<file path="src/rtl/demux_12_deser.sv">
// demux_12_deser: two-channel serial-to-parallel demux with valid/ready word outputs.
// Define DEMUX_PARITY_EN for 8 data bits + 1 even-parity bit per frame with perr reporting.
module demux_12_deser (
  input  logic       clk,
  input  logic       rst,
  input  logic       D,
  input  logic       S,
  input  logic       D_valid,
  output logic       D_ready,
  output logic [7:0] Q0,
  output logic [7:0] Q1,
  output logic       Q0_valid,
  output logic       Q1_valid,
  input  logic       Q0_ready,
  input  logic       Q1_ready,
  output logic [1:0] perr
);
`ifdef DEMUX_PARITY_EN
  localparam logic [3:0] LAST = 4'd8;
  logic [1:0] r_perr;
`else
  localparam logic [3:0] LAST = 4'd7;
`endif
  logic [7:0] r_sr [2];
  logic [3:0] r_cnt [2];
  logic [7:0] r_q [2];
  logic [1:0] r_qv;
  logic [1:0] w_qrdy;
  logic [1:0] w_acc;
  logic [1:0] w_ld;
  logic [7:0] w_word [2];
  always_comb begin
    w_qrdy = {Q1_ready, Q0_ready};
    D_ready = !((r_cnt[S] == LAST) && r_qv[S] && !w_qrdy[S]);
    w_acc = 2'b00;
    w_ld = 2'b00;
    for (int c = 0; c < 2; c++) begin
      w_acc[c] = D_valid && D_ready && (S == c[0]);
      w_ld[c] = w_acc[c] && (r_cnt[c] == LAST);
`ifdef DEMUX_PARITY_EN
      w_word[c] = r_sr[c];
`else
      w_word[c] = {D, r_sr[c][7:1]};
`endif
    end
  end
  always_ff @(posedge clk or posedge rst) begin
    if (rst) begin
      for (int c = 0; c < 2; c++) begin
        r_sr[c] <= 8'h00;
        r_cnt[c] <= 4'd0;
        r_q[c] <= 8'h00;
      end
      r_qv <= 2'b00;
`ifdef DEMUX_PARITY_EN
      r_perr <= 2'b00;
`endif
    end else begin
      for (int c = 0; c < 2; c++) begin
        if (w_acc[c]) begin
          r_sr[c] <= {D, r_sr[c][7:1]};
          r_cnt[c] <= w_ld[c] ? 4'd0 : r_cnt[c] + 4'd1;
        end
        if (w_ld[c]) begin
          r_q[c] <= w_word[c];
`ifdef DEMUX_PARITY_EN
          r_perr[c] <= ^{r_sr[c], D};
`endif
        end
        r_qv[c] <= w_ld[c] || (r_qv[c] && !w_qrdy[c]);
      end
    end
  end
  assign Q0 = r_q[0];
  assign Q1 = r_q[1];
  assign Q0_valid = r_qv[0];
  assign Q1_valid = r_qv[1];
`ifdef DEMUX_PARITY_EN
  assign perr = r_perr;
`else
  assign perr = 2'b00;
`endif
endmodule
</file>
<file path="config.mk">
export PLATFORM = ihp-sg13g2
export DESIGN_NAME = demux_12_deser
export DESIGN_NICKNAME = d
export VERILOG_FILES = /design/src/rtl/demux_12_deser.sv
export SDC_FILE = /design/constraint.sdc
export NUM_CORES = 1
export LEC_CHECK = 0
export ABC_AREA = 0
export BUFFER_PORTS_ARGS = -buffer_cell sg13g2_buf_2
export CORE_AREA = 20 20 126 119
export CTS_BUF_LIST = sg13g2_buf_8
export CTS_CLUSTER_SIZE = 8
export DETAILED_ROUTE_END_ITERATION = 12
export DIE_AREA = 0 0 146 139
export GPL_TIMING_DRIVEN = 0
export PLACE_DENSITY = 0.55
export REMOVE_ABC_BUFFERS = 1
export SYNTH_ARGS = -nofsm -noshare
export SYNTH_HDL_FRONTEND = slang
export SYNTH_SLANG_ARGS = --single-unit
</file>
<file path="constraint.sdc">
create_clock -name clk -period 2.7 [get_ports clk]
set_clock_uncertainty 0.1 [all_clocks]
set_input_delay 0.27 -clock clk [delete_from_list [all_inputs] [get_ports clk]]
set_output_delay 0.27 -clock clk [all_outputs]
set_load 0.02 [all_outputs]
</file>
# After elaboration in Yosys (flattened, before gate mapping)
# Index checks and enable logic that the tools add are counted.
# Widths: inputs -> output; s select.
# word_totals
regBits,42
input_bits,7
out_inout_bits,21
wordCells,40
# op_classes
add_sub_neg,2
n_lt_le_gt_ge,2
n_eq_ne,3
muxes,9
n_bitwise,2
reduce_logical,15
# ops
operator,count
$mux 4,5
$eq 4x3->1 const B,3
$logic_and 1x1->1,9
$add 4x1->4 const B,2
$logic_not 1->1,4
$mux 1,4
$ge 2x2->1 const B,1
$logic_or 1x1->1,2
$lt 1x2->1 const B,1
$not 1->2,1
$not 1->1,1

# Longest topological paths before layout
# Gate-level depths: netlist of run 1.
# depth
word_depth,12
ltp_mapped,5
ltp_nobuf,4

# Least setup slack after synthesis of run 1
# OpenSTA, ideal clock, no wires.
# synth_path
path_kind,input to register
start,input port S
end,"register r_q, in the netlist Q0[0]"
setup_time_ps,122
t_arrival_ps,951
required_ps,2478
slack_ps,1527
path_stages,3
n_path_buf,0
path_cell_list,nand2b_2 nor4_2 mux2_1
# synth_between
elab_chain_len,11
word_cells_on_any_way,17
cone_classes,1 x eq/ne; 7 x mux; 2 x bitwise; 7 x reduce/logical
# synth_lines
item,line,text
from (decl),7,"input logic S,"
$not 1->2 (not written as such),34,D_ready = !((r_cnt[S] == LAST) && r_qv[S] && !w_qrdy[S]);
$mux 4 (not written as such) (3 in series),34,
$eq 4x3->1,34,
$logic_and 1x1->1 (2 in series),34,
$logic_not 1->1,34,
$logic_and 1x1->1,38,w_acc[c] = D_valid && D_ready && (S == c[0]);
$logic_and 1x1->1 *,38,
$logic_and 1x1->1 *,39,w_ld[c] = w_acc[c] && (r_cnt[c] == LAST);
"to (signal, indexed assignment)",65,r_q[c] <= w_word[c];
to (decl),26,logic [7:0] r_q [2];
# Every way passes the cells marked *; elsewhere a longest branch is shown, timed or not. The select of a mux whose other input is x is not followed.
# A chain may end at the register's enable or synchronous reset.

# Worst setup path after layout of run 1
# layout_path
start,register r_cnt[2] in the netlist's numbering
end,output port D_ready
# layout_between
elab_chain_len,7
# layout_lines
item,line,text
from (decl),25,logic [3:0] r_cnt [2];
"from (signal, indexed assignment)",62,r_cnt[c] <= w_ld[c] ? 4'd0 : r_cnt[c] + 4'd1;
$mux 4 (not written as such) (3 in series),34,
$eq 4x3->1,34,
$logic_and 1x1->1 (2 in series),34,
$logic_not 1->1,34,
to (decl),9,"output logic D_ready,"
# No other way between the ends. The select of a mux whose other input is x is not followed.

==> results.py, run 1 <==
metrics = {
    "synth": {
        "yosys_warnings": 1,
        "synthTopCellsByCount": "dfrbpq_1 (40), mux2_1 (31), a21oi_1 (5), and2_1 (5), nor2b_1 (5)",
        "yosys-top-cells-area": "dfrbpq_1 (66%), mux2_1 (19%), a21oi_1 (1.5%)",
        "syn-instance-count": 114,
        "ys.flop_type": "dfrbpq_1",
        "synth_cell_types": 23,
        "synth.avg_cell_area_sq_um": 25.9,
        "yosys.area.top_type": "dfrbpq_1",
        "synth_top_area_share_pct": 66.3,
        "yosysMostFrequentCell": "dfrbpq_1",
        "synth_area_sq_um": 2950,
        "ys_seq_area_share_pct": 66.3,
        "ys_ff_latch": 40,
    },
    "route": {
        "drtIter0Drc": 15,
        "ant_nets": 0,
        "first_pass_iters": 4,
        "routed_wl_microns": 4380,
        "drc": 0,
        "vias": 903,
        "routed_via_density": 5.90,
        "wl_per_cell_microns": 28.7,
    },
    "cts": {
        "cts_buffers": 9,
        "post_cts_resize_count": 0,
        "insertion_delay_ns": 0.17,
        "clk_pin_slew_ns": 0.03,
        "cts-root-buf": "buf_8",
        "htreeDepth": 3,
        "hold_buffers": 0,
        "cts_setup_buffers": 0,
        "clock_sinks": 40,
        "clockBufferDepth": 2,
        "cts_tree": "built",
    },
    "timing": {
        "hold_viol": 0,
        "fin_tns_setup_ns": 0,
        "worstMarginPinSlew_ns": 0.454,
        "fmax_mhz": 761,
        "setup_ws_ns": 1.39,
        "drv_slew": 0,
        "rsz0062_at_grt": "no",
        "finalSetupViolCount": 0,
        "finalCritPeriodShare_pct": 48.7,
        "slew-limit-headroom_pct": 81.9,
        "min_period_ns": 1.31,
        "drv_fanout": 0,
    },
    "hold_path": {
        "holdPathStages": 1,
        "hp-start": "r_cnt[7]$_DFFE_PP0P_",
        "min_to": "r_cnt[7]$_DFFE_PP0P_",
        "hp-class": "reg2reg",
    },
    "floorplan": {
        "core_region_area_sq_um": 9980,
        "die_y_microns": 139,
        "ios": 28,
        "n_tap_cell": 0,
        "row_count": 25,
        "initial_utilization_pct": 29.6,
        "die_w_microns": 146,
        "dieArea_sq_um": 20300,
    },
    "setup_path": {
        "critical-path-slowest-cell": "nand4_1",
        "worstPathRequired_ns": 2.33,
        "crit_type": "reg2out",
        "r2r_setup_slack_ns": 1.45,
        "critPathMaxStageDelay_ns": 0.22,
        "cp-end-kind": "output pin",
        "path_buf_inv": 1,
        "critPathTopFamily": "simple AND/OR/NAND/NOR gates",
        "r2r_start": "r_cnt[2]$_DFFE_PP0P_",
        "cp_cell_sequence": "nor2b_1, nand4_1, and2_1, buf_2",
        "arrival_ns": 0.94,
        "reg2regPathDepth": 4,
        "startpoint_type": "flop",
        "r2r_end": "r_sr[6]$_DFFE_PP0P_",
        "crit_fanout": 4,
    },
    "placement": {
        "pre_cts_slack_ns": 1.33,
        "place_congestion": 0.475,
        "hpwl_microns": 3410,
        "io_buffer_count": 25,
    },
    "global_route": {
        "grt_pass1_vias": 1024,
        "grt_usage_pct": 3.15,
        "antenna_found_initial": 0,
        "grt_max_degree": 9,
        "overflow": 0,
        "grt_pass1_wl_microns": 6750,
    },
    "pwr": {
        "p_leak_nw": 431,
        "p_per_area_nw_per_um2": 577,
        "ir_worst_vdd_v": 0.00252,
    },
    "final_layout": {
        "fill_cells": 628,
        "areaGrowthSynthToFinish_pct": 15.6,
        "multi_input_area_sq_um": 927,
        "drive_gt1_share_pct": 27.5,
        "fin_util_pct": 34.2,
        "fin_nets": 162,
        "ff_latch_area_sq_um": 1960,
        "antenna_cells": 0,
    },
    "status": {
        "status": "complete, no violations",
    },
    "job": {
        "max-cap-violations": 0,
    },
}
-- layer usage --
layer   GRT usage, %  wire (microns)  up-vias
Metal1             -               -      502
Metal2          7.51            2270      397
Metal3          5.33            2090        4
Metal4             0              24        0
Metal5             0               0        -
-- per-stage QoR --
| step | std cells | instance area, sq um | total power, W | hold WS (ns) |
|---|---|---|---|---|
| after global routing | 153 | 3410 | 0.00205 | 0.179 |
| after floorplan | 111 | 2920 | 0.00145 | 0.146 |
| after global placement | 136 | 3140 | 0.00158 | 0.156 |
| after detailed placement | 144 | 3200 | 0.00160 | 0.164 |
| after CTS | 153 | 3410 | 0.00199 | 0.173 |
| final | 153 | 3410 | 0.00197 | 0.172 |
-- kinds of logic after synthesis --
group           synth area share [%]
other cells                    0.246
compound gates                  1.54
xor+xnor                       0.983
buf+inv                         2.03
flops                           66.3
simple gates                    9.83
mux                             19.0
-- final cells by class --
class,instances,share of cell area [%]
tie cells,2,0.425
flip-flops and latches,40,57.4
inverters,3,0.478
repair buffers,33,8.34
clock buffers,9,6.22
multi-input cells,66,27.2
-- worst register-to-register path, stage delays in order (launching register included) --
cell and delay (ns):
dfrbpq_1 0.19, nor2b_1 0.09, nand4_1 0.09, nor2b_1 0.41, mux2_1 0.25
-- flip-flops by register name, summed over array words and instances (netlist names) --
register,flops
r_sr,14
Q0,8
Q1,8
r_cnt,8
r_qv,2
-- power breakdown --
part	total (W)	internal (W)	switching, W
registers	0.00122	0.00113	0.0000917
logic	0.000363	0.000196	0.000167
clock network	0.000388	0.000244	0.000144
-- cell usage in the layout (no fill, tap or decap), drive strengths merged --
master	n
or4	1
and2	5
nor2	3
tielo	2
nand4	1
nand3	1
dfrbpq	40
buf	42
mux2	31
nor3	1
xor2	2
or2	2
nor4	1
nor2b	6
a21oi	5
inv	3
nand2b	3
nand2	4
-- worst max path at each step --
| stage | startpoint | endpoint | slack, ns | depth (start not counted) |
|---|---|---|---|---|
| after detailed placement | S | Q0[1]$_DFFE_PP0P_ | 1.33 | 5 |
| after global placement | rst | Q0[3]$_DFFE_PP0P_ | 1.15 | 2 |
| after floorplan | rst | Q0[0]$_DFFE_PP0P_ | 1.43 | 1 |
| final | r_cnt[2]$_DFFE_PP0P_ | D_ready | 1.39 | 4 |
| after CTS | r_cnt[2]$_DFFE_PP0P_ | D_ready | 1.36 | 4 |
| after global routing | r_cnt[2]$_DFFE_PP0P_ | D_ready | 1.31 | 4 |
Power figures use the tool's default switching activity.
==> run 2, diff against run 1 <==
PLACE_DENSITY = 0.57   (was 0.55)
clock period = 1.15 ns   (was 2.7 ns; I/O delays follow)
==> run 2 against run 1 <==
- clock power up 140%
- sequential power up 140%
- flip-flop and latch count unchanged
- highest routed layer unchanged
==> results.py, run 2 (same netlist as run 1, synthesis figures left out) <==
metrics = {
    "hold_path": {
        "hp-class": "in2reg",
    },
    "global_route": {
        "antenna_found_initial": 0,
        "grt_pass1_wl_microns": 7370,
        "overflow": 0,
        "grt_usage_pct": 3.48,
        "grt_max_degree": 9,
        "grt_pass1_vias": 1085,
    },
    "setup_path": {
        "cp-end-kind": "output pin",
        "cp_cell_sequence": "nor2b_2, nand4_1, and2_2, buf_8",
        "crit_type": "reg2out",
        "worstPathRequired_ns": 0.94,
        "startpoint_type": "flop",
        "r2r_setup_slack_ns": 0.05,
        "critPathMaxStageDelay_ns": 0.20,
        "critical-path-slowest-cell": "nand4_1",
        "crit_fanout": 3,
        "arrival_ns": 0.91,
    },
    "route": {
        "routed_via_density": 5.99,
        "wl_per_cell_microns": 29.6,
        "routed_wl_microns": 4710,
        "drtIter0Drc": 28,
        "vias": 952,
        "drc": 0,
        "first_pass_iters": 4,
        "ant_nets": 0,
    },
    "pwr": {
        "clkPwrFrac_pct": 19.5,
        "power.switching_w": 0.000972,
        "p_seq_share_pct": 61.4,
        "p_leak_nw": 427,
        "p_comb_share_pct": 19.1,
        "ir_worst_vdd_v": 0.00935,
        "internal-power_w": 0.00372,
        "power.total_w": 0.00469,
        "switching_share_pct": 20.7,
        "p_per_area_nw_per_um2": 1340,
    },
    "placement": {
        "pre_cts_slack_ns": -0.142,
        "hpwl_microns": 3580,
        "place_congestion": 0.475,
        "io_buffer_count": 25,
    },
    "floorplan": {
        "ios": 28,
        "core_region_area_sq_um": 9980,
        "die_y_microns": 139,
        "n_tap_cell": 0,
        "dieArea_sq_um": 20300,
        "die_w_microns": 146,
        "row_count": 25,
        "initial_utilization_pct": 29.6,
    },
    "cts": {
        "clockBufferDepth": 2,
        "cts_buffers": 9,
        "htreeDepth": 3,
        "clock_sinks": 40,
        "clk_pin_slew_ns": 0.03,
        "cts-root-buf": "buf_8",
        "insertion_delay_ns": 0.17,
        "cts_tree": "built",
        "hold_buffers": 0,
    },
    "timing": {
        "fin_worst_hold_slack_ns": 0.0696,
        "setup_ws_ns": 0.0259,
        "finalCritPeriodShare_pct": 97.7,
        "hold_viol": 0,
        "finalSetupViolCount": 0,
        "drv_fanout": 0,
        "fin_tns_setup_ns": 0,
        "rsz0062_at_grt": "yes",
        "fmax_mhz": 890,
        "drv_slew": 0,
        "slew-limit-headroom_pct": 90.5,
        "min_period_ns": 1.12,
        "worstMarginPinSlew_ns": 0.237,
    },
    "job": {
        "max-cap-violations": 0,
    },
    "final_layout": {
        "fin_nets": 168,
        "final_cell_mix": "dfrbpq_1 (38), mux2_1 (31), buf_2 (24)",
        "layout_commonest_cell": "dfrbpq_1",
        "drive_gt1_share_pct": 31.4,
        "largest_register": "r_sr",
        "largest_register_ffs": 14,
        "areaGrowthSynthToFinish_pct": 18.9,
        "fin_util_pct": 35.2,
        "antenna_cells": 0,
    },
    "status": {
        "status": "complete, no violations",
    },
}
[run 2: per-stage QoR]
stage / instances / cell area, sq um
2_1_floorplan: 111 / 2920
3_3_place_gp: 136 / 3140
3_5_place_dp: 144 / 3200
4_1_cts: 155 / 3450
5_1_grt: 159 / 3510
6_report: 159 / 3510
[run 2: power by group through the flow]
stage	Combinational [W]	Clock (W)	Sequential (W)
after floorplan	0.000428	0	0.00298
after global placement	0.000842	0	0.00287
after detailed placement	0.000881	0	0.00289
after CTS	0.000896	0.000928	0.00288
after global routing	0.000982	0.000978	0.00293
final	0.000897	0.000914	0.00288
[run 2: layout make-up]
type                            instances  area [sq um]
Multi-Input combinational cell         66           938
Fill cell                             620          6470
Timing Repair Buffer                   39           367
Inverter                                3          16.3
Clock buffer                            9           212
Tie cell                                2          14.5
Sequential cell                        40          1960
[run 2: repair_timing]
| item | CTS | global route |
|---|---|---|
| pin swaps | 3 | 2 |
| endpoints found under the setup margin | 32 | 23 |
| cloned | 0 | 0 |
| setup buffers | 2 | 4 |
| resized for setup | 7 | 5 |
[run 2: metal layers]
| layer | wire length, microns | global-route usage, % | vias to the layer above |
|---|---|---|---|
| Metal4 | 2 | 0 | 0 |
| Metal1 | - | - | 509 |
| Metal2 | 2710 | 9.45 | 441 |
| Metal5 | 0 | 0 | - |
| Metal3 | 2000 | 5.04 | 2 |
[run 2: worst max-delay path, delay by kind of cell, from the launching register on]
family	cells	cell delay (ns)
flops	1	0.18
buf+inv	1	0.08
simple gates	3	0.49
[run 2: worst paths after layout]
kind | startpoint | to | cells past startpoint
max | r_qv[1]$_DFF_PP0_ | D_ready | 4
min | D | Q1[7]$_DFFE_PP0P_ | 2
max reg2reg | r_cnt[7]$_DFFE_PP0P_ | r_sr[11]$_DFFE_PP0P_ | 4
min reg2reg | r_cnt[7]$_DFFE_PP0P_ | r_cnt[7]$_DFFE_PP0P_ | 1
max in group asynchronous | rst | Q0[1]$_DFFE_PP0P_ | 4
min in group asynchronous | rst | r_sr[12]$_DFFE_PP0P_ | 3
==> run 3, diff against run 2 <==
ABC_AREA = 1   (was 0)
CORE_AREA = 20 20 130 122   (was 20 20 126 119)
DIE_AREA = 0 0 150 142   (was 0 0 146 139)
PLACE_DENSITY = 0.56   (was 0.57)
==> run 3 against run 2 <==
- sequential power shrank 11%
- maximum frequency grew 1.9%
- via count grew 40%
- die area grew 5.0%
- cell count grew 56%
- global-route usage grew 0.28 points
- register-to-register slack is essentially flat
- worst hold slack lost 0.031 ns
- clock-buffer cell count is the same
- critical path type is now reg2reg
- critical endpoint is now r_sr[6]$_DFFE_PP0P_
- highest routed layer unchanged
==> results.py, run 3 <==
metrics = {
    "route": {
        "routed_wl_microns": 5530,
        "wl_per_cell_microns": 22.3,
        "drtIter0Drc": 65,
        "vias": 1336,
        "routed_via_density": 5.39,
        "ant_nets": 0,
        "drc": 0,
        "first_pass_iters": 4,
    },
    "floorplan": {
        "die_w_microns": 150,
        "dieArea_sq_um": 21300,
        "die_y_microns": 142,
        "n_tap_cell": 0,
        "initial_utilization_pct": 29.6,
        "row_count": 26,
        "core_region_area_sq_um": 10800,
        "ios": 28,
    },
    "synth": {
        "synthTopCellsByCount": "nand2_1 (55), dfrbpq_1 (40), nand3_1 (19), o21ai_1 (19), inv_1 (16)",
        "synthMuxAreaShare_pct": 0,
        "yosys.area_share.xor_xnor_pct": 2.73,
        "synth_comb_area_leader": "simple AND/OR/NAND/NOR gates",
        "synth_top_area_share_pct": 61.5,
        "ys_ff_latch": 40,
        "yosys-top-cells-area": "dfrbpq_1 (62%), nand2_1 (13%), nand3_1 (5.4%)",
        "yosys_warnings": 1,
        "yosysMostFrequentCell": "nand2_1",
        "yosys.area_share.simple_pct": 22.7,
        "synth_cell_types": 20,
        "ys_seq_area_share_pct": 61.5,
        "synth-compound-area-share_pct": 5.98,
        "synth_area_sq_um": 3190,
        "synth.avg_cell_area_sq_um": 17.5,
        "yosys.area.top_type": "dfrbpq_1",
        "syn-instance-count": 182,
        "ys.flop_type": "dfrbpq_1",
    },
    "timing": {
        "fin_tns_setup_ns": 0,
        "fmax_mhz": 907,
        "finalCritPeriodShare_pct": 95.9,
        "hold_viol": 0,
        "fin_worst_hold_slack_ns": 0.0381,
        "setup_ws_ns": 0.0471,
        "slew-limit-headroom_pct": 90.3,
        "min_period_ns": 1.10,
        "drv_fanout": 0,
        "rsz0062_at_grt": "yes",
        "drv_slew": 0,
        "worstMarginPinSlew_ns": 0.244,
        "finalSetupViolCount": 0,
    },
    "global_route": {
        "overflow": 0,
        "antenna_found_initial": 0,
        "grt_pass1_vias": 1446,
        "grt_pass1_wl_microns": 8800,
        "grt_usage_pct": 3.76,
        "grt_max_degree": 9,
    },
    "placement": {
        "place_congestion": 0.455,
        "pre_cts_slack_ns": -0.413,
        "hpwl_microns": 3910,
        "placedCellCount": 216,
        "io_buffer_count": 25,
        "place_area_sq_um": 3410,
    },
    "cts": {
        "clock_sinks": 40,
        "cts-root-buf": "buf_8",
        "cts_tree": "built",
        "clockBufferDepth": 2,
        "clk_pin_slew_ns": 0.03,
        "insertion_delay_ns": 0.17,
        "cts_buffers": 9,
        "htreeDepth": 3,
    },
    "setup_path": {
        "startpoint_type": "flop",
        "reg2regPathDepth": 9,
        "crit_fanout": 8,
        "arrival_ns": 1.04,
        "worstPathRequired_ns": 1.09,
        "crit_type": "reg2reg",
        "cp-end-kind": "flop",
    },
    "final_layout": {
        "fin_nets": 257,
        "drive_gt1_share_pct": 27.0,
        "largest_register": "r_sr",
        "multi_input_area_sq_um": 1010,
        "fill_cells": 699,
        "ff_latch_area_sq_um": 1970,
        "antenna_cells": 0,
        "final_cell_mix": "nand2_1 (52), dfrbpq_1 (34), buf_2 (27)",
        "design_area_sq_um": 3980,
        "layout_commonest_cell": "nand2_1",
        "fin_cells": 248,
        "areaGrowthSynthToFinish_pct": 24.8,
        "largest_register_ffs": 14,
    },
    "pwr": {
        "ir_worst_vdd_v": 0.0288,
        "p_leak_nw": 444,
        "p_per_area_nw_per_um2": 1070,
    },
    "status": {
        "status": "complete, no violations",
    },
    "hold_path": {
        "hp-class": "in2reg",
        "holdPathStages": 3,
    },
    "job": {
        "max-cap-violations": 0,
    },
}
run 3: what timing repair did:
action | CTS | global route
pin swaps | 10 | 14
gates cloned | 0 | 0
endpoints found under the hold margin | 1 | 0
endpoints found under the setup margin | 40 | 34
setup buffers | 16 | 9
hold buffers | 1 | 0
gates resized for setup | 32 | 9
run 3: stage by stage:
step	utilization [%]	power (W)
floorplan	-	0.00297
global placement	30.7	0.00318
detailed placement	31.7	0.00321
CTS	36.2	0.00427
global route	37.0	0.00447
finish	37.0	0.00427
run 3: worst max-delay path: stages (launching register included):
cell and delay [ns]:
dfrbpq_2 0.19, nand2_2 0.08, nor2_2 0.10, nand2_2 0.07, nand3_1 0.06, buf_1 0.08
nor2b_2 0.04, buf_8 0.09, buf_16 0.07, o21ai_1 0.09
run 3: worst paths after layout:
path                                       from                   end  slack (ns)
hold reg to reg            r_cnt[7]$_DFFE_PP0P_  r_cnt[7]$_DFFE_PP0P_        0.17
hold / removal                                D     Q1[7]$_DFFE_PP0P_        0.04
min in group asynchronous                   rst  r_sr[11]$_DFFE_PP0P_        0.26
max in group asynchronous                   rst     Q1[0]$_DFFE_PP0P_        0.37
setup / recovery           r_cnt[4]$_DFFE_PP0P_   r_sr[6]$_DFFE_PP0P_        0.05
setup reg to reg           r_cnt[4]$_DFFE_PP0P_   r_sr[6]$_DFFE_PP0P_        0.05
run 3: final cells by class:
type                       count  share of cell area [%]
clock buffer                   9                    5.34
inverter                      17                    2.42
multi-input combinational    116                    25.5
sequential                    40                    49.5
tie                            2                   0.365
timing repair buffer          64                    16.9
run 3: routing by layer:
| layer | routed length, microns | GRT usage (%) | up-vias |
|---|---|---|---|
| Metal3 | 2570 | 6.16 | 8 |
| Metal5 | 0 | 0 | - |
| Metal1 | - | - | 746 |
| Metal4 | 24 | 0 | 0 |
| Metal2 | 2940 | 9.24 | 582 |
run 3: kinds of logic (layout without fill, tap and decap cells):
logic type / Yosys count / count (layout)
AND/OR/NAND/NOR: 89 / 89
flip-flops: 40 / 40
buffers and inverters: 25 / 90
AO/OA/AOI/OAI: 21 / 21
XOR/XNOR: 6 / 6
other: 1 / 2
run 3: report_power, final:
part,internal (W),switching (W)
Clock,0.000573,0.000348
Sequential,0.00244,0.000137
Combinational,0.000358,0.000421
